File: config.mk
export PLATFORM = asap7
export DESIGN_NAME = pipe_lsu
export DESIGN_NICKNAME = d
export VERILOG_FILES = /design/src/rtl/pipe_lsu_pkg.sv /design/src/rtl/pipe_lsu_lane_align.sv /design/src/rtl/pipe_lsu.sv
export SDC_FILE = /design/constraint.sdc
export NUM_CORES = 1
export LEC_CHECK = 0
export BUFFER_PORTS_ARGS = -buffer_cell BUFx2_ASAP7_75t_R
export CORE_ASPECT_RATIO = 1.25
export CORE_MARGIN = 3
export CORE_UTILIZATION = 25
export CORNER = BC
export CTS_BUF_LIST = BUFx4_ASAP7_75t_R
export DETAILED_ROUTE_END_ITERATION = 8
export PLACE_DENSITY = 0.49
export REMOVE_ABC_BUFFERS = 1
export SKIP_LAST_GASP = 1
export SYNTH_ARGS = -nofsm -noshare
export SYNTH_HDL_FRONTEND = slang
export SYNTH_HIERARCHICAL = 1
export SYNTH_MINIMUM_KEEP_SIZE = 0
export SYNTH_SLANG_ARGS = --single-unit
File: constraint.sdc
# times in ps, capacitances in fF
create_clock -name clk -period 520 [get_ports clk]
set_clock_uncertainty 20 [all_clocks]
set_input_delay 26 -clock clk [delete_from_list [all_inputs] [get_ports clk]]
set_output_delay 26 -clock clk [all_outputs]
set_load 5 [all_outputs]
File: src/rtl/pipe_lsu_pkg.sv
// rtl/pipe_lsu_pkg.sv - shared LSU types: FSM states, access sizes, funct3 codes
package pipe_lsu_pkg;

  typedef enum logic [1:0] {IDLE, ACCESS, ACCESS2} lsu_state_t;
  typedef enum logic [1:0] {MS_B, MS_H, MS_W, MS_D} mem_size_t;

  localparam logic [2:0] F3_LB  = 3'b000;
  localparam logic [2:0] F3_LH  = 3'b001;
  localparam logic [2:0] F3_LW  = 3'b010;
  localparam logic [2:0] F3_LD  = 3'b011;
  localparam logic [2:0] F3_LBU = 3'b100;
  localparam logic [2:0] F3_LHU = 3'b101;
  localparam logic [2:0] F3_LWU = 3'b110;
  localparam logic [2:0] F3_SB  = 3'b000;
  localparam logic [2:0] F3_SH  = 3'b001;
  localparam logic [2:0] F3_SW  = 3'b010;
  localparam logic [2:0] F3_SD  = 3'b011;

endpackage

File: src/rtl/pipe_lsu_lane_align.sv
// rtl/pipe_lsu_lane_align.sv - combinational byte-lane placement (store) and extract/extend (load)
// Store side works over a two-beat window so a beat-crossing store yields both halves.
module pipe_lsu_lane_align
  import pipe_lsu_pkg::*;
#(
  parameter int XLEN = 32,
  parameter int OFFW = $clog2(XLEN / 8)
) (
  input  logic [OFFW-1:0]        off,
  input  mem_size_t              size,
  input  logic                   uns,
  input  logic [XLEN-1:0]        st_data,
  output logic [2*XLEN-1:0]      st_wide,
  output logic [2*(XLEN/8)-1:0]  st_mbe,
  input  logic [2*XLEN-1:0]      ld_wide,
  output logic [XLEN-1:0]        ld_data
);

  localparam int NBYTES = XLEN / 8;

  logic [2*NBYTES-1:0] base;
  logic [XLEN-1:0]     shifted;
  logic                sign;
  int                  nbits;

  always_comb begin
    st_wide = {{XLEN{1'b0}}, st_data} << {off, 3'b000};
    base = '0;
    for (int i = 0; i < NBYTES; i++) base[i] = (i < (1 << int'(size)));
    st_mbe = base << off;

    shifted = XLEN'(ld_wide >> {off, 3'b000});
    nbits = 8 << int'(size);
    case (size)
      MS_B:    sign = shifted[7];
      MS_H:    sign = shifted[15];
      MS_W:    sign = shifted[31];
      default: sign = shifted[XLEN-1];
    endcase
    sign = sign & ~uns;
    for (int i = 0; i < XLEN; i++) ld_data[i] = (i < nbits) ? shifted[i] : sign;
  end

endmodule

File: src/rtl/pipe_lsu.sv
// rtl/pipe_lsu.sv - MEM-stage load/store unit: req/resp FSM, request latches, split merge
// LSU_MISALIGN_SPLIT_EN: beat-crossing misaligned accesses run as two beats instead of faulting.
module pipe_lsu
  import pipe_lsu_pkg::*;
#(
  parameter int XLEN   = 32,
  parameter int ADDR_W = 32,
  parameter int NBYTES = XLEN / 8
) (
  input  logic              clk,
  input  logic              rst,
  input  logic              req_valid,
  output logic              req_ready,
  input  logic              req_write,
  input  logic [2:0]        req_funct3,
  input  logic [ADDR_W-1:0] req_addr,
  input  logic [XLEN-1:0]   req_wdata,
  input  logic [4:0]        req_rd,
  output logic              dmem_read,
  output logic              dmem_write,
  output logic [ADDR_W-1:0] dmem_addr,
  output logic [XLEN-1:0]   dmem_wdata,
  output logic [NBYTES-1:0] dmem_mbe,
  input  logic              dmem_resp,
  input  logic [XLEN-1:0]   dmem_rdata,
  output logic              stall,
  output logic              wb_valid,
  output logic [4:0]        wb_rd,
  output logic [XLEN-1:0]   wb_data,
  output logic              fault
);

  localparam int OFFW = $clog2(NBYTES);
`ifdef LSU_MISALIGN_SPLIT_EN
  localparam bit SPLIT_EN = 1'b1;
`else
  localparam bit SPLIT_EN = 1'b0;
`endif

  lsu_state_t        state_q, state_d;
  logic              req_ready_q, req_ready_d, stall_q, stall_d;
  logic              dmem_read_q, dmem_read_d, dmem_write_q, dmem_write_d;
  logic              wb_valid_q, wb_valid_d, fault_q, fault_d;
  logic [4:0]        wb_rd_q, wb_rd_d, rd_q, rd_d;
  logic [XLEN-1:0]   wb_data_q, wb_data_d, wdata_q, wdata_d, low_q, low_d;
  logic [ADDR_W-1:0] addr_q, addr_d;
  mem_size_t         size_q, size_d;
  logic              uns_q, uns_d, store_q, store_d, split_q, split_d;

  logic [OFFW-1:0]     req_off, amask, off;
  logic                illegal, misaligned, crosses;
  logic [ADDR_W-1:0]   beat_addr;
  logic [2*XLEN-1:0]   st_wide, ld_wide;
  logic [2*NBYTES-1:0] st_mbe;
  logic [XLEN-1:0]     ld_data;
  logic [XLEN-1:0]     unused_st_ld;
  logic [2*XLEN-1:0]   unused_ld_wide;
  logic [2*NBYTES-1:0] unused_ld_mbe;

  always_comb begin
    req_off    = req_addr[OFFW-1:0];
    amask      = OFFW'((1 << req_funct3[1:0]) - 1);
    illegal    = (int'(req_funct3[1:0]) > OFFW) || (req_write && req_funct3[2]);
    misaligned = |(req_off & amask);
    crosses    = (int'(req_off) + (1 << req_funct3[1:0])) > NBYTES;
  end

  assign off       = addr_q[OFFW-1:0];
  assign beat_addr = {addr_q[ADDR_W-1:OFFW], {OFFW{1'b0}}};
  // The second beat reads the merge register as the low half of a two-beat window.
  assign ld_wide   = (state_q == ACCESS2) ? {dmem_rdata, low_q} : {{XLEN{1'b0}}, dmem_rdata};

  pipe_lsu_lane_align #(.XLEN(XLEN), .OFFW(OFFW)) u_store_align (
    .off(off), .size(size_q), .uns(1'b0), .st_data(wdata_q),
    .st_wide(st_wide), .st_mbe(st_mbe), .ld_wide('0), .ld_data(unused_st_ld)
  );

  pipe_lsu_lane_align #(.XLEN(XLEN), .OFFW(OFFW)) u_load_align (
    .off(off), .size(size_q), .uns(uns_q), .st_data('0),
    .st_wide(unused_ld_wide), .st_mbe(unused_ld_mbe), .ld_wide(ld_wide), .ld_data(ld_data)
  );

  always_comb begin
    state_d = state_q;
    dmem_read_d = dmem_read_q;
    dmem_write_d = dmem_write_q;
    wb_valid_d = 1'b0;
    fault_d = 1'b0;
    wb_rd_d = wb_rd_q;
    wb_data_d = wb_data_q;
    addr_d = addr_q;
    wdata_d = wdata_q;
    size_d = size_q;
    uns_d = uns_q;
    rd_d = rd_q;
    store_d = store_q;
    split_d = split_q;
    low_d = low_q;
    case (state_q)
      IDLE: begin
        if (req_valid) begin
          addr_d  = req_addr;
          wdata_d = req_wdata;
          size_d  = mem_size_t'(req_funct3[1:0]);
          uns_d   = req_funct3[2];
          rd_d    = req_rd;
          store_d = req_write;
          split_d = SPLIT_EN && crosses;
          if (illegal || (misaligned && !SPLIT_EN)) begin
            fault_d = 1'b1;
          end else begin
            state_d      = ACCESS;
            dmem_read_d  = !req_write;
            dmem_write_d = req_write;
          end
        end
      end
      ACCESS, ACCESS2: begin
        if (dmem_resp) begin
          if (state_q == ACCESS && split_q) begin
            state_d = ACCESS2;
            low_d   = dmem_rdata;
          end else begin
            state_d      = IDLE;
            dmem_read_d  = 1'b0;
            dmem_write_d = 1'b0;
            wb_valid_d   = !store_q;
            if (!store_q) begin
              wb_rd_d   = rd_q;
              wb_data_d = ld_data;
            end
          end
        end
      end
      default: state_d = IDLE;
    endcase
    req_ready_d = (state_d == IDLE);
    stall_d     = (state_d != IDLE);
  end

  always_comb begin
    dmem_addr  = '0;
    dmem_wdata = '0;
    dmem_mbe   = '0;
    if (state_q == ACCESS) begin
      dmem_addr  = beat_addr;
      dmem_wdata = st_wide[XLEN-1:0] & {XLEN{store_q}};
      dmem_mbe   = st_mbe[NBYTES-1:0];
    end else if (state_q == ACCESS2) begin
      dmem_addr  = beat_addr + ADDR_W'(NBYTES);
      dmem_wdata = st_wide[2*XLEN-1:XLEN] & {XLEN{store_q}};
      dmem_mbe   = st_mbe[2*NBYTES-1:NBYTES];
    end
  end

  always_ff @(posedge clk or posedge rst) begin
    if (rst) begin
      state_q <= IDLE;
      req_ready_q <= 1'b1;
      stall_q <= 1'b0;
      dmem_read_q <= 1'b0;
      dmem_write_q <= 1'b0;
      wb_valid_q <= 1'b0;
      fault_q <= 1'b0;
      wb_rd_q <= '0;
      wb_data_q <= '0;
      addr_q <= '0;
      wdata_q <= '0;
      size_q <= MS_B;
      uns_q <= 1'b0;
      rd_q <= '0;
      store_q <= 1'b0;
      split_q <= 1'b0;
      low_q <= '0;
    end else begin
      state_q <= state_d;
      req_ready_q <= req_ready_d;
      stall_q <= stall_d;
      dmem_read_q <= dmem_read_d;
      dmem_write_q <= dmem_write_d;
      wb_valid_q <= wb_valid_d;
      fault_q <= fault_d;
      wb_rd_q <= wb_rd_d;
      wb_data_q <= wb_data_d;
      addr_q <= addr_d;
      wdata_q <= wdata_d;
      size_q <= size_d;
      uns_q <= uns_d;
      rd_q <= rd_d;
      store_q <= store_d;
      split_q <= split_d;
      low_q <= low_d;
    end
  end

  assign req_ready  = req_ready_q;
  assign stall      = stall_q;
  assign dmem_read  = dmem_read_q;
  assign dmem_write = dmem_write_q;
  assign wb_valid   = wb_valid_q;
  assign wb_rd      = wb_rd_q;
  assign wb_data    = wb_data_q;
  assign fault      = fault_q;

endmodule

File: asap7_excerpts/config.mk
# Excerpt of asap7/config.mk
# The design's config.mk overrides what is set with ?=.
export DONT_USE_CELLS          = *x1p*_ASAP7* *xp*_ASAP7*
export DONT_USE_CELLS          += SDF* ICG*
export IO_PLACER_H             ?= M4
export IO_PLACER_V             ?= M5
export PLACE_DENSITY ?= 0.60
export MIN_ROUTING_LAYER       ?= M2
export MIN_CLK_ROUTING_LAYER   ?= M4
export MAX_ROUTING_LAYER       ?= M7
File: asap7_excerpts/tech.lef
# Excerpt of asap7/lef/asap7_tech_1x_201209.lef
LAYER M1
  TYPE ROUTING ;
  DIRECTION VERTICAL ;
  PITCH 0.036 ;
  WIDTH 0.018 ;
END M1
LAYER M2
  TYPE ROUTING ;
  DIRECTION HORIZONTAL ;
  WIDTH 0.018 ;
  PITCH 0.045 0.036 ;
END M2
LAYER M3
  TYPE ROUTING ;
  DIRECTION VERTICAL ;
  PITCH 0.036 ;
  WIDTH 0.018 ;
END M3
LAYER M4
  TYPE ROUTING ;
  DIRECTION HORIZONTAL ;
  PITCH 0.048 ;
  WIDTH 0.024 ;
END M4
LAYER M5
  TYPE ROUTING ;
  DIRECTION VERTICAL ;
  PITCH 0.048 ;
  WIDTH 0.024 ;
END M5
LAYER M6
  TYPE ROUTING ;
  DIRECTION HORIZONTAL ;
  PITCH 0.064 ;
  WIDTH 0.032 ;
END M6
LAYER M7
  TYPE ROUTING ;
  DIRECTION VERTICAL ;
  PITCH 0.064 ;
  WIDTH 0.032 ;
  TYPE ROUTING ;
  DIRECTION VERTICAL ;
END M7
# Excerpt of asap7/lef/asap7sc7p5t_28_R_1x_220121a.lef
SITE asap7sc7p5t
  CLASS CORE ;
  SIZE 0.054 BY 0.270 ;
END asap7sc7p5t
File: asap7_excerpts/setRC.tcl
# Excerpt of asap7/setRC.tcl
# kohm/um and fF/um, for estimates until the routed wires are extracted.
set_layer_rc -layer M2 -resistance 4.62311E-02 -capacitance 1.84542E-01
set_layer_rc -layer M3 -resistance 3.63251E-02 -capacitance 1.53955E-01
set_layer_rc -layer M4 -resistance 2.03083E-02 -capacitance 1.89434E-01
set_layer_rc -layer M5 -resistance 1.93005E-02 -capacitance 1.71593E-01
set_layer_rc -layer M6 -resistance 1.18619E-02 -capacitance 1.76146E-01
set_layer_rc -layer M7 -resistance 1.25311E-02 -capacitance 1.47030E-01
set_wire_rc -signal -resistance 3.23151E-02 -capacitance 1.73323E-01
set_wire_rc -clock -resistance 5.13971E-02 -capacitance 1.44549E-01
File: asap7_excerpts/cells.lib
/* An excerpt, not the whole library; the values are those that the flow read. Cells: for some kinds
   of gate, the type with the most total area after synthesis of the first run. Some cells of the
   worst setup path after synthesis of the first run are included. Delay tables are given for some
   arcs of that path, cut to the rows and columns near its slews and loads. Of an arc's conditions,
   only those that set its delay on the path are kept. Further tables are examples, with their first
   few index points only. All files have the units and conditions of the first. Everything else is
   left out. */
/* asap7/lib/NLDM/asap7sc7p5t_AO_RVT_FF_nldm_211120.lib.gz */
library (asap7sc7p5t_AO_RVT_FF_nldm_211120) {
  delay_model : table_lookup;
  capacitive_load_unit (1,ff);
  leakage_power_unit : "1pW";
  time_unit : "1ps";
  voltage_unit : "1V";
  nom_temperature : 0;
  nom_voltage : 0.77;
  operating_conditions (PVT_0P77V_0C) {
    process : 1;
    temperature : 0;
    voltage : 0.77;
  }
  cell (AO21x1_ASAP7_75t_R) {
    area : 0.08748;
    leakage_power () {
      value : 82.0151;
    }
    pin (Y) {
      direction : output;
      function : "(A1 * A2) + (B)";
      max_capacitance : 46.08;
    }
    pin (A1) {
      direction : input;
      capacitance : 0.620008;
    }
    pin (A2) {
      direction : input;
      capacitance : 0.634173;
    }
    pin (B) {
      direction : input;
      capacitance : 0.634463;
    }
  }
}
/* asap7/lib/NLDM/asap7sc7p5t_INVBUF_RVT_FF_nldm_220122.lib.gz */
library (asap7sc7p5t_INVBUF_RVT_FF_nldm_211120) {
  lu_table_template (delay_template_7x7_x1) {
    variable_1 : input_net_transition;
    variable_2 : total_output_net_capacitance;
  }
  cell (BUFx3_ASAP7_75t_R) {
    area : 0.08748;
    pin (Y) {
      direction : output;
      function : "A";
      max_capacitance : 92.16;
      timing () {
        related_pin : "A";
        timing_sense : positive_unate;
        timing_type : combinational;
        cell_rise (delay_template_7x7_x1) {
          index_1 ("10, 20");
          index_2 ("5.76, 11.52, 23.04");
          values ( \
            "17.6644, 22.9715, 33.2555", \
            "20.3944, 25.6585, 35.9459" \
          );
        }
      }
    }
    pin (A) {
      direction : input;
      capacitance : 0.693513;
    }
  }
}
/* asap7/lib/NLDM/asap7sc7p5t_OA_RVT_FF_nldm_211120.lib.gz */
library (asap7sc7p5t_OA_RVT_FF_nldm_211120) {
  lu_table_template (delay_template_7x7_x1) {
    variable_1 : input_net_transition;
    variable_2 : total_output_net_capacitance;
  }
  cell (OA21x2_ASAP7_75t_R) {
    area : 0.10206;
    leakage_power () {
      value : 118.393;
    }
    pin (Y) {
      direction : output;
      function : "(A1 * B) + (A2 * B)";
      max_capacitance : 92.16;
      timing () {
        related_pin : "B";
        timing_sense : positive_unate;
        timing_type : combinational;
        when : "(A1 * !A2)";
        cell_rise (delay_template_7x7_x1) {
          index_1 ("5, 10");
          index_2 ("1.44, 2.88");
          values ( \
            "16.2206, 18.7715", \
            "17.1387, 19.688" \
          );
        }
      }
    }
    pin (A1) {
      direction : input;
      capacitance : 0.618357;
    }
    pin (A2) {
      direction : input;
      capacitance : 0.64849;
    }
    pin (B) {
      direction : input;
      capacitance : 0.636321;
    }
  }
}
/* asap7/lib/NLDM/asap7sc7p5t_SIMPLE_RVT_FF_nldm_211120.lib.gz */
library (asap7sc7p5t_SIMPLE_RVT_FF_nldm_250407) {
  lu_table_template (delay_template_7x7) {
    variable_1 : input_net_transition;
    variable_2 : total_output_net_capacitance;
  }
  power_lut_template (power_template_7x7) {
    variable_1 : input_transition_time;
    variable_2 : total_output_net_capacitance;
  }
  cell (AND2x2_ASAP7_75t_R) {
    area : 0.08748;
    cell_leakage_power : 91.3895;
    leakage_power () {
      value : 91.3895;
    }
    pin (Y) {
      direction : output;
      function : "(A * B)";
      max_capacitance : 92.16;
      internal_power () {
        related_pin : "B";
        rise_power (power_template_7x7) {
          index_1 ("5, 10");
          index_2 ("1.44, 2.88");
          values ( \
            "0.577474, 0.596758", \
            "0.568742, 0.585598" \
          );
        }
      }
    }
    pin (A) {
      direction : input;
      capacitance : 0.565527;
    }
    pin (B) {
      direction : input;
      capacitance : 0.577011;
    }
  }
  cell (NAND2x1_ASAP7_75t_R) {
    area : 0.08748;
    pin (Y) {
      direction : output;
      function : "(!A) + (!B)";
      max_capacitance : 46.08;
      timing () {
        related_pin : "A";
        timing_sense : negative_unate;
        timing_type : combinational;
        cell_rise (delay_template_7x7) {
          index_1 ("10, 20");
          index_2 ("1.44, 2.88, 5.76");
          values ( \
            "11.4082, 15.3268, 23.0008", \
            "14.6909, 18.764, 26.4519" \
          );
        }
      }
    }
    pin (A) {
      direction : input;
      capacitance : 1.07898;
    }
    pin (B) {
      direction : input;
      capacitance : 1.08055;
    }
  }
  cell (OR3x2_ASAP7_75t_R) {
    area : 0.10206;
    pin (Y) {
      direction : output;
      function : "(A) + (B) + (C)";
      max_capacitance : 92.16;
      timing () {
        related_pin : "B";
        timing_sense : positive_unate;
        timing_type : combinational;
        cell_rise (delay_template_7x7) {
          index_1 ("10, 20, 40");
          index_2 ("1.44, 2.88, 5.76");
          values ( \
            "13.5939, 15.8277, 19.8661", \
            "16.2058, 18.453, 22.5032", \
            "19.6986, 21.9849, 26.0502" \
          );
        }
      }
    }
    pin (A) {
      direction : input;
      capacitance : 0.654571;
    }
    pin (B) {
      direction : input;
      capacitance : 0.613134;
    }
    pin (C) {
      direction : input;
      capacitance : 0.643408;
    }
  }
}
/* asap7/lib/NLDM/asap7sc7p5t_SEQ_RVT_FF_nldm_220123.lib */
library (asap7sc7p5t_SEQ_RVT_FF_nldm_220123) {
  power_lut_template (passive_power_template_7x1) {
    variable_1 : input_transition_time;
  }
  cell (DFFASRHQNx1_ASAP7_75t_R) {
    area : 0.37908;
    leakage_power () {
      value : 190.671;
    }
    pin (QN) {
      direction : output;
      function : "IQN";
      max_capacitance : 46.08;
    }
    pin (CLK) {
      direction : input;
      capacitance : 0.503152;
      internal_power () {
        when : "(!D * !RESETN * !SETN * !QN)";
        rise_power (passive_power_template_7x1) {
          index_1 ("5, 10, 20");
          values ( \
            "0.3345, 0.32966, 0.324972" \
          );
        }
      }
    }
    pin (D) {
      direction : input;
      capacitance : 0.623429;
    }
    pin (RESETN) {
      direction : input;
      capacitance : 0.802909;
    }
    pin (SETN) {
      direction : input;
      capacitance : 1.16446;
    }
    ff (IQN,IQNN) {
      clear : "!SETN";
      clocked_on : "CLK";
      next_state : "!D";
      preset : "!RESETN";
    }
  }
}
# == Yosys cells after proc, flatten, opt, wreduce, memory -nomap -nowiden ==
# Index checks and enable logic that the tools add are counted.
# word_totals
reg_bits,118
in_bits,109
out_inout_bits,111
wordCells,143
# classes
addsub,2
magnitude_cmp,37
eq_ne,6
shifts,6
mux,56
bitwise,6
reduce_logical,15
# ops
cell,count
6-bit by 32-bit < comparator with 1-bit output (first input constant),16
5-bit by 32-bit < comparator with 1-bit output (first input constant),8
3-bit by 32-bit < comparator with 1-bit output (first input constant),4
4-bit by 32-bit < comparator with 1-bit output (first input constant),4
32-bit 2-to-1 mux,4
32-bit bitwise AND,2
1-bit by 32-bit < comparator with 1-bit output (first input constant),2
2-bit by 32-bit < comparator with 1-bit output (first input constant),2
64-bit 2-to-1 mux,1
32-bit by 5-bit << shifter with 64-bit output,1
64-bit by 5-bit >> shifter with 32-bit output,1
1-bit 2-to-1 mux,42
32-bit by 3-bit adder with 32-bit output (second input constant),1
1-bit by 2-bit << shifter with 32-bit output (first input constant),1
4-bit by 2-bit << shifter with 32-bit output (first input constant),1
4-bit 2-to-1 mux,2
4-bit by 2-bit << shifter with 8-bit output,1
2-bit logical NOT,3
2-bit 2-to-1 mux,3
2-bit inequality test (second input constant),3
1-bit case mux with 2 select lines,3
2-bit by 1-bit equality test with 1-bit output (second input constant),2
2-bit case mux with 2 select lines,1
4-bit AND reduction,1
14 further kinds,19

# == Longest topological paths before layout ==
# Gate-level depths: netlist of the first run.
# depth
ltp_word,9
ltp_mapped,13
ltp_nobuf,10

# == Cells and area by module ==
# The synthesis of the first run kept the hierarchy.
# modules_own_cells
mod,instances,cells_per_inst,area_each_um2,seq_area_each_um2
pipe_lsu,1,750,101.973,44.731
pipe_lsu_lane_align,2,382,35.852,0.000

# == Worst setup path before layout of the first run ==
# OpenSTA, ideal clock, no wires.
# synth_timing
path_kind,flip-flop to flip-flop
start,register state_q[1]
end,register wb_data_q[25] (netlist: wb_data[25])
t_arrival_ps,276.7
t_required_ps,485.3
setup_slack_ps,208.6
path_stages_with_launch,14
path_buffers,3
period_less_slack_ps,311.4
cell_sequence,DFFASRHQNx1 BUFx3 INVx2 NAND2x1 BUFx2 AND2x2 NAND2x1 OA211x2 OR5x1 INVx2 BUFx4f OR3x2 OR2x2 OA21x2
# synth_via
elab_chain_cells,6
word_cells_on_any_way,9
cone_classes,eq/ne (2); shift (1); mux (3); bitwise (1); reduce/logical (2)
# synth_rtl
element,line,rtl
start: declaration,pipe_lsu.sv:40,"lsu_state_t state_q, state_d;"
start signal: assignment,pipe_lsu.sv:176,state_q <= state_d;
2-bit equality test,pipe_lsu.sv:71,"assign ld_wide = (state_q == ACCESS2) ? {dmem_rdata, low_q} : {{XLEN{1'b0}}, dmem_rdata};"
64-bit 2-to-1 mux,pipe_lsu.sv:71,
via ld_wide[31],pipe_lsu.sv:53,"logic [2*XLEN-1:0] st_wide, ld_wide;"
64-bit by 5-bit >> shifter with 32-bit output,pipe_lsu_lane_align.sv:32,"shifted = XLEN'(ld_wide >> {off, 3'b000});"
1-bit case mux with 2 select lines,pipe_lsu_lane_align.sv:34,case (size)
1-bit bitwise AND,pipe_lsu_lane_align.sv:40,sign = sign & ~uns;
1-bit 2-to-1 mux,pipe_lsu_lane_align.sv:41,for (int i = 0; i < XLEN; i++) ld_data[i] = (i < nbits) ? shifted[i] : sign;
via ld_data[25],pipe_lsu.sv:55,logic [XLEN-1:0] ld_data;
end signal: assignment,pipe_lsu.sv:184,wb_data_q <= wb_data_d;
end: declaration,pipe_lsu.sv:45,"logic [XLEN-1:0] wb_data_q, wb_data_d, wdata_q, wdata_d, low_q, low_d;"
# The timed path passes the listed nets, and every way through them passes these cells.
# A chain may end at the register's enable or synchronous reset.

# == Final worst setup path of the first run ==
# layout_timing
start,register addr_q[0]
end,output port dmem_wdata[6]
# layout_via
elab_chain_cells,4
word_cells_on_any_way,5
cone_classes,shift (1); mux (2); bitwise (2)
# layout_rtl
element,line,rtl
start: declaration,pipe_lsu.sv:46,"logic [ADDR_W-1:0] addr_q, addr_d;"
start signal: assignment,pipe_lsu.sv:185,addr_q <= addr_d;
32-bit by 5-bit << shifter with 64-bit output,pipe_lsu_lane_align.sv:27,"st_wide = {{XLEN{1'b0}}, st_data} << {off, 3'b000};"
via st_wide[38],pipe_lsu.sv:53,
32-bit bitwise AND,pipe_lsu.sv:151,dmem_wdata = st_wide[2*XLEN-1:XLEN] & {XLEN{store_q}};
32-bit 2-to-1 mux,pipe_lsu.sv:149,end else if (state_q == ACCESS2) begin
32-bit 2-to-1 mux,pipe_lsu.sv:145,if (state_q == ACCESS) begin
end: declaration,pipe_lsu.sv:22,"output logic [XLEN-1:0] dmem_wdata,"
# The timed path passes the listed nets, and every way through them passes these cells.

# == Use of the excerpt's cells after synthesis of the first run ==
# synth_cells_by_type
cell,count,area_um2
DFFASRHQNx1,118,44.731
AND2x2,244,21.345
OA21x2,154,15.717
AO21x1,112,9.798
NAND2x1,88,7.698
OR3x2,20,2.041
BUFx3,15,1.312
types not in the excerpt (31),763,71.034
all cells,1514,173.677

# == Cell delays on the worst setup path before layout of the first run ==
# OpenSTA, ideal clock, no wires.
# synth_launch
path_kind,flip-flop to flip-flop
launch_clock_arrival_ps,0.0
# synth_arcs
cell,pins,edges,in_slew_ps,output_load_fF,cell_delay_ps
DFFASRHQNx1,CLK to QN,rise to rise,0.0,0.69,35.3
BUFx3,A to Y,rise to rise,13.3,6.41,19.2
INVx2,A to Y,rise to fall,16.0,5.29,12.3
NAND2x1,A to Y,fall to rise,16.1,4.04,20.5
BUFx2,A to Y,rise to rise,30.1,6.96,27.0
AND2x2,B to Y,rise to rise,23.9,2.35,20.9
NAND2x1,B to Y,rise to fall,11.4,1.06,7.3
OA211x2,B to Y,fall to fall,9.1,1.66,27.3
OR5x1,E to Y,fall to fall,11.8,1.32,35.3
INVx2,A to Y,fall to rise,14.8,4.76,12.6
BUFx4f,A to Y,rise to rise,17.2,6.01,18.3
OR3x2,B to Y,rise to rise,12.3,0.56,12.8
OR2x2,A to Y,rise to rise,5.1,0.64,13.0
OA21x2,B to Y,rise to rise,5.9,0.62,14.9
# synth_path_end
t_arrival_ps,276.7
t_required_ps,485.3
setup_slack_ps,208.6

==> results of run 1 <==
repair_timing:
item / CTS / global route
endpoints found under the hold margin: 127 / 3
setup endpoints to repair: 0 / 0
hold buffers: 284 / 3
worst reg2reg max path, stage delays in order, from the launching register on:
cell	delay, ps
DFFASRHQNx1	63
INVx2	39
NAND2x1	57
BUFx3	38
AND2x2	23
INVx1	7
OA211x2	24
OR5x1	35
INVx2	21
OR3x2	23
OR2x2	13
OA21x2	16
per-layer routing:
metal / vias up / share of wire
M1: 4736 / -
M2: 6536 / 0.37
M3: 523 / 0.46
M4: 145 / 0.098
M5: 0 / 0.071
M6: 0 / 0
M7: - / 0
registers in the layout, summed over array words and instances, names as in the netlist, 2 cells and up:
name and flops:
wb_rd 5, addr_q 32, state_q 2, wdata_q 32
rd_q 5, wb_data 32, size_q 2
report_power, final:
part	leakage [nW]	internal, mW	switching, mW
combinational	90.1	0.439	0.488
clock	2.24	0.0953	0.160
sequential	14.3	0.452	0.0541
total	107	0.986	0.702
cell type report:
| cell class | count | area (sq um) | share of cell area |
|---|---|---|---|
| multi-input cells | 788 | 78.9 | 0.435 |
| clock buffers | 17 | 1.74 | 0.00957 |
| inverters | 115 | 5.21 | 0.0287 |
| repair buffers | 516 | 38.0 | 0.210 |
| clock inverters | 15 | 1.49 | 0.00820 |
| well taps | 192 | 5.60 | 0.0309 |
| tie cells | 129 | 5.64 | 0.0311 |
| flip-flops and latches | 118 | 44.7 | 0.247 |
through the flow:
stage          std cells   util  total power [mW]  hold WS (ps)
6_report            1890  0.331              1.69          5.83
5_1_grt             1890  0.331              1.76         0.153
4_1_cts             1887  0.331              1.71      0.000916
3_5_place_dp        1571  0.287              1.38          22.5
3_3_place_gp        1571  0.287              1.38          22.5
2_1_floorplan       1150      -              1.21          1.30
final timing paths:
check	from	to	slack [ps]	depth (start not counted)
max in group asynchronous	rst	req_ready	393	7
min in group asynchronous	rst	addr_q[19]	7	6
setup reg to reg	state_q[1]	wb_data[26]	126	11
hold reg to reg	rd_q[2]	wb_rd[2]	28	2
setup / recovery	addr_q[0]	dmem_wdata[6]	121	7
hold / removal	req_wdata[19]	wdata_q[19]	6	6
==> reports/results.tsv, run 1 <==
metric	value	unit
hpwl	3.25	mm
dieHeight	32.4	um
netlist_area	140	sq um
std_cell_rows	96	
synth_warnings	34	
routabilityCongestion	0.555	
path_delay_family	buffers and inverters	
min_period_over_period	0.768	
rsz0062_at_grt	false	
m3RoutedLength	2.01	mm
grt_busiest_layer	M2	
wl_m4	430	um
grt-ovfl-total	0	
grt_util_m3	0.114	
postSynthAreaPerCell	0.121	sq um
cts.sinks	118	
clk-insertion-delay-late	60	ps
drc	0	
p_leak	107	nW
start_util	0.255	
cts_setup_buffers	0	
num_vias	11900	
fin_nets	1794	
synth_cells	1155	
cp_slowest_cell	INVx2	
clock.fmax	2500	MHz
drv_cap	0	
die_area	880	sq um
nFillCells	2756	
grt_usage	0.0592	
wire_per_inst	2.33	um
crit_path_end_kind	primary output	
path_class	reg2out	
h-tree-depth	4	
grt_pass1_vias	11000	
wl	4.40	mm
cts_resized	0	
cp_common_cell	INVx2	
viasPerCell	6.32	
irDropWorstVdd	0.00378	V
cts_inserted_buffers	17	
worst_setup_path_start_kind	register	
fp.dieW	27.1	um
drv_slew	0	
grt_pass1_wl	6.44	mm
worst_pin_slew	227	ps
setup_viol	0	
m2_usage	0.119	
fin_area	181	sq um
place_ws	125	ps
ios	220	
firstDrtPassIters	4	
slew-limit-headroom	0.290	
use_m4	0.0276	
clockBufferDepth	2	
critPathRequiredTime	474	ps
final_cell_mix	504 x BUFx2, 144 x AND2x2, 135 x OA21x2, 118 x DFFASRHQNx1, 118 x TIEHIx1	
arrival	353	ps
drtAntennaViolNets	0	
p_per_area	9310	nW/um^2
hold_path.class	in2reg	
area_growth_syn_to_layout	29.8	%
tns	0	ps
min_period	399	ps
crit_chain	INVx2 -> INVx2 -> AND2x2 -> AO22x1 -> AOI22x1 -> NOR2x1 -> BUFx2	
placed_area	157	sq um
drive_gt1_frac	0.576	
critPathMaxStageDelay	61	ps
portBuffers	217	
drtIter0Drc	192	
timing.final.ws_setup	121	ps
cts_tree	built	
cts-root-buf	BUFx4	
worst-path-max-fanout	46	
status	finished, final reports clean	
n_antenna_cell	0	
wl_m2	1.64	mm
core	547	sq um
final_common_cell	BUFx2	
cts.clk_slew.worst_paths	21	ps
cp_num_buf_inv	3	
hold_viol	0	
grt_start_max_net_pins	108	
Note: power is estimated with default switching activity, not from simulation.
==> inputs of run 2 (changes only) <==
--- a/config.mk
+++ b/config.mk
@@ -12,7 +12,7 @@
 export CORNER = BC
 export CTS_BUF_LIST = BUFx4_ASAP7_75t_R
 export DETAILED_ROUTE_END_ITERATION = 8
-export PLACE_DENSITY = 0.49
+export PLACE_DENSITY = 0.5
 export REMOVE_ABC_BUFFERS = 1
 export SKIP_LAST_GASP = 1
 export SYNTH_ARGS = -nofsm -noshare
==> constraint.sdc (replaced) <==
# times in ps, capacitances in fF
create_clock -name clk -period 350 [get_ports clk]
set_clock_uncertainty 20 [all_clocks]
set_input_delay 17.5 -clock clk [delete_from_list [all_inputs] [get_ports clk]]
set_output_delay 17.5 -clock clk [all_outputs]
set_load 5 [all_outputs]
==> run 2 against run 1 <==
Compared with the run above: sequential power is 49% higher; first-iteration DRC count decreased by 7.8%; sequential share of layout area decreased by 0.66 points; worst setup slack got worse by 110 ps; via count is 3.3% higher; final area rose by 2.8%; non-clock buffer count grew 69; combinational power is 52% higher; largest cell class unchanged.
==> reports/results.tsv, run 2 (same netlist as run 1, synthesis figures left out) <==
metric	value	unit
crit_chain	BUFx3 -> INVx2 -> AND2x2 -> BUFx6f -> AOI22x1 -> NOR2x1 -> BUFx2	
fp.dieW	27.1	um
ff_latch_area	44.7	sq um
holdWs	7.09	ps
arrival	306	ps
utilization	0.340	
nFillCells	2907	
viasPerCell	6.30	
clock.fmax	2910	MHz
worst_pin_slew	196	ps
cts.clk_slew.worst_paths	19	ps
cp_num_buf_inv	4	
ios	220	
grt_util_m3	0.129	
h-tree-depth	4	
use_m4	0.0259	
p_leak	110	nW
wl	4.54	mm
grt_usage	0.0614	
path_class	reg2out	
grt_pass1_wl	6.65	mm
final_cells	1959	
routabilityCongestion	0.544	
dp.cells	1584	
worst-path-max-fanout	38	
grt-ovfl-total	0	
multi_input_area	78.9	sq um
path_delay_family	buffers and inverters	
drtAntennaViolNets	0	
placed_area	158	sq um
cts_inserted_buffers	17	
worst_setup_path_start_kind	register	
hpwl	3.35	mm
wire_per_inst	2.32	um
min_period_over_period	0.982	
num_vias	12300	
grt_busiest_layer	M3	
status	finished, final reports clean	
tns	0	ps
clk-insertion-delay-late	59	ps
std_cell_rows	96	
irDropWorstVdd	0.00448	V
n_antenna_cell	0	
hold_viol	0	
core	547	sq um
portBuffers	217	
critPathRequiredTime	313	ps
dieHeight	32.4	um
final_common_cell	BUFx2	
critPathMaxStageDelay	46	ps
min_period	344	ps
cts_tree	built	
drv_slew	0	
drive_gt1_frac	0.594	
cts_setup_buffers	0	
fin_nets	1863	
crit_path_end_kind	primary output	
fin_area	186	sq um
drv_cap	0	
drc	0	
cts.sinks	118	
cp_slowest_cell	DFFASRHQNx1	
firstDrtPassIters	6	
die_area	880	sq um
p_per_area	13600	nW/um^2
hold_path.class	in2reg	
slew-limit-headroom	0.389	
clockBufferDepth	2	
drtIter0Drc	177	
area_growth_syn_to_layout	33.4	%
m2_usage	0.115	
rsz0062_at_grt	true	
start_util	0.255	
cts-root-buf	BUFx4	
grt_start_max_net_pins	47	
setup_viol	0	
final_cell_mix	560 x BUFx2, 144 x AND2x2, 135 x OA21x2, 118 x DFFASRHQNx1, 118 x TIEHIx1	
grt_pass1_vias	11500	
[run 2: metrics by stage]
stage	setup WS, ps	power (mW)
after floorplan	-146	1.80
after global placement	58.2	2.05
after detailed placement	55.9	2.06
after CTS	6.27	2.55
after global routing	-0.559	2.64
final	6.43	2.53
[run 2: report_power, final]
part	switching (mW)	total, mW	internal (mW)
clock network	0.227	0.369	0.143
logic	0.737	1.41	0.669
registers	0.0818	0.754	0.672
total	1.05	2.53	1.48
[run 2: worst paths after layout]
path | depth (start not counted) | slack [ps] | end | startpoint
worst max-delay path | 7 | 6 | dmem_wdata[0] | state_q[0]
max in group asynchronous | 9 | 199 | addr_q[25] | rst
worst min register to register | 2 | 29 | wb_data[25] | wb_data[25]
worst max register to register | 8 | 42 | wdata_q[14] | state_q[0]
min in group asynchronous | 8 | 14 | req_ready | rst
worst min-delay path | 6 | 7 | wb_data[0] | dmem_rdata[0]
[run 2: final cells by class]
cell class / count / area share
clock buffers: 18 / 0.00986
flip-flops and latches: 118 / 0.240
multi-input cells: 788 / 0.423
repair buffers: 585 / 0.232
clock inverters: 14 / 0.00579
tie cells: 129 / 0.0303
well taps: 192 / 0.0301
inverters: 115 / 0.0281
[run 2: worst reg2reg max path: stages (launching register included)]
cell and delay [ps]:
DFFASRHQNx1 46, BUFx3 36, INVx2 24, OR3x2 53, BUFx3 36, OR2x2 49, BUFx2 14, OA21x2 12
BUFx2 14
[run 2: what timing repair did]
action	4_1_cts	5_1_grt
hold endpoints to repair	127	10
setup endpoints to repair	8	32
pin swaps	0	0
resized for setup	1	2
hold buffers	324	19
[run 2: layer usage]
metal | wire length [um] | share of wire | vias up
M1 | - | - | 4874
M2 | 1560 | 0.34 | 6783
M3 | 2280 | 0.50 | 532
M7 | 0 | 0 | -
M5 | 292 | 0.064 | 2
M6 | 0 | 0 | 0
M4 | 405 | 0.089 | 147
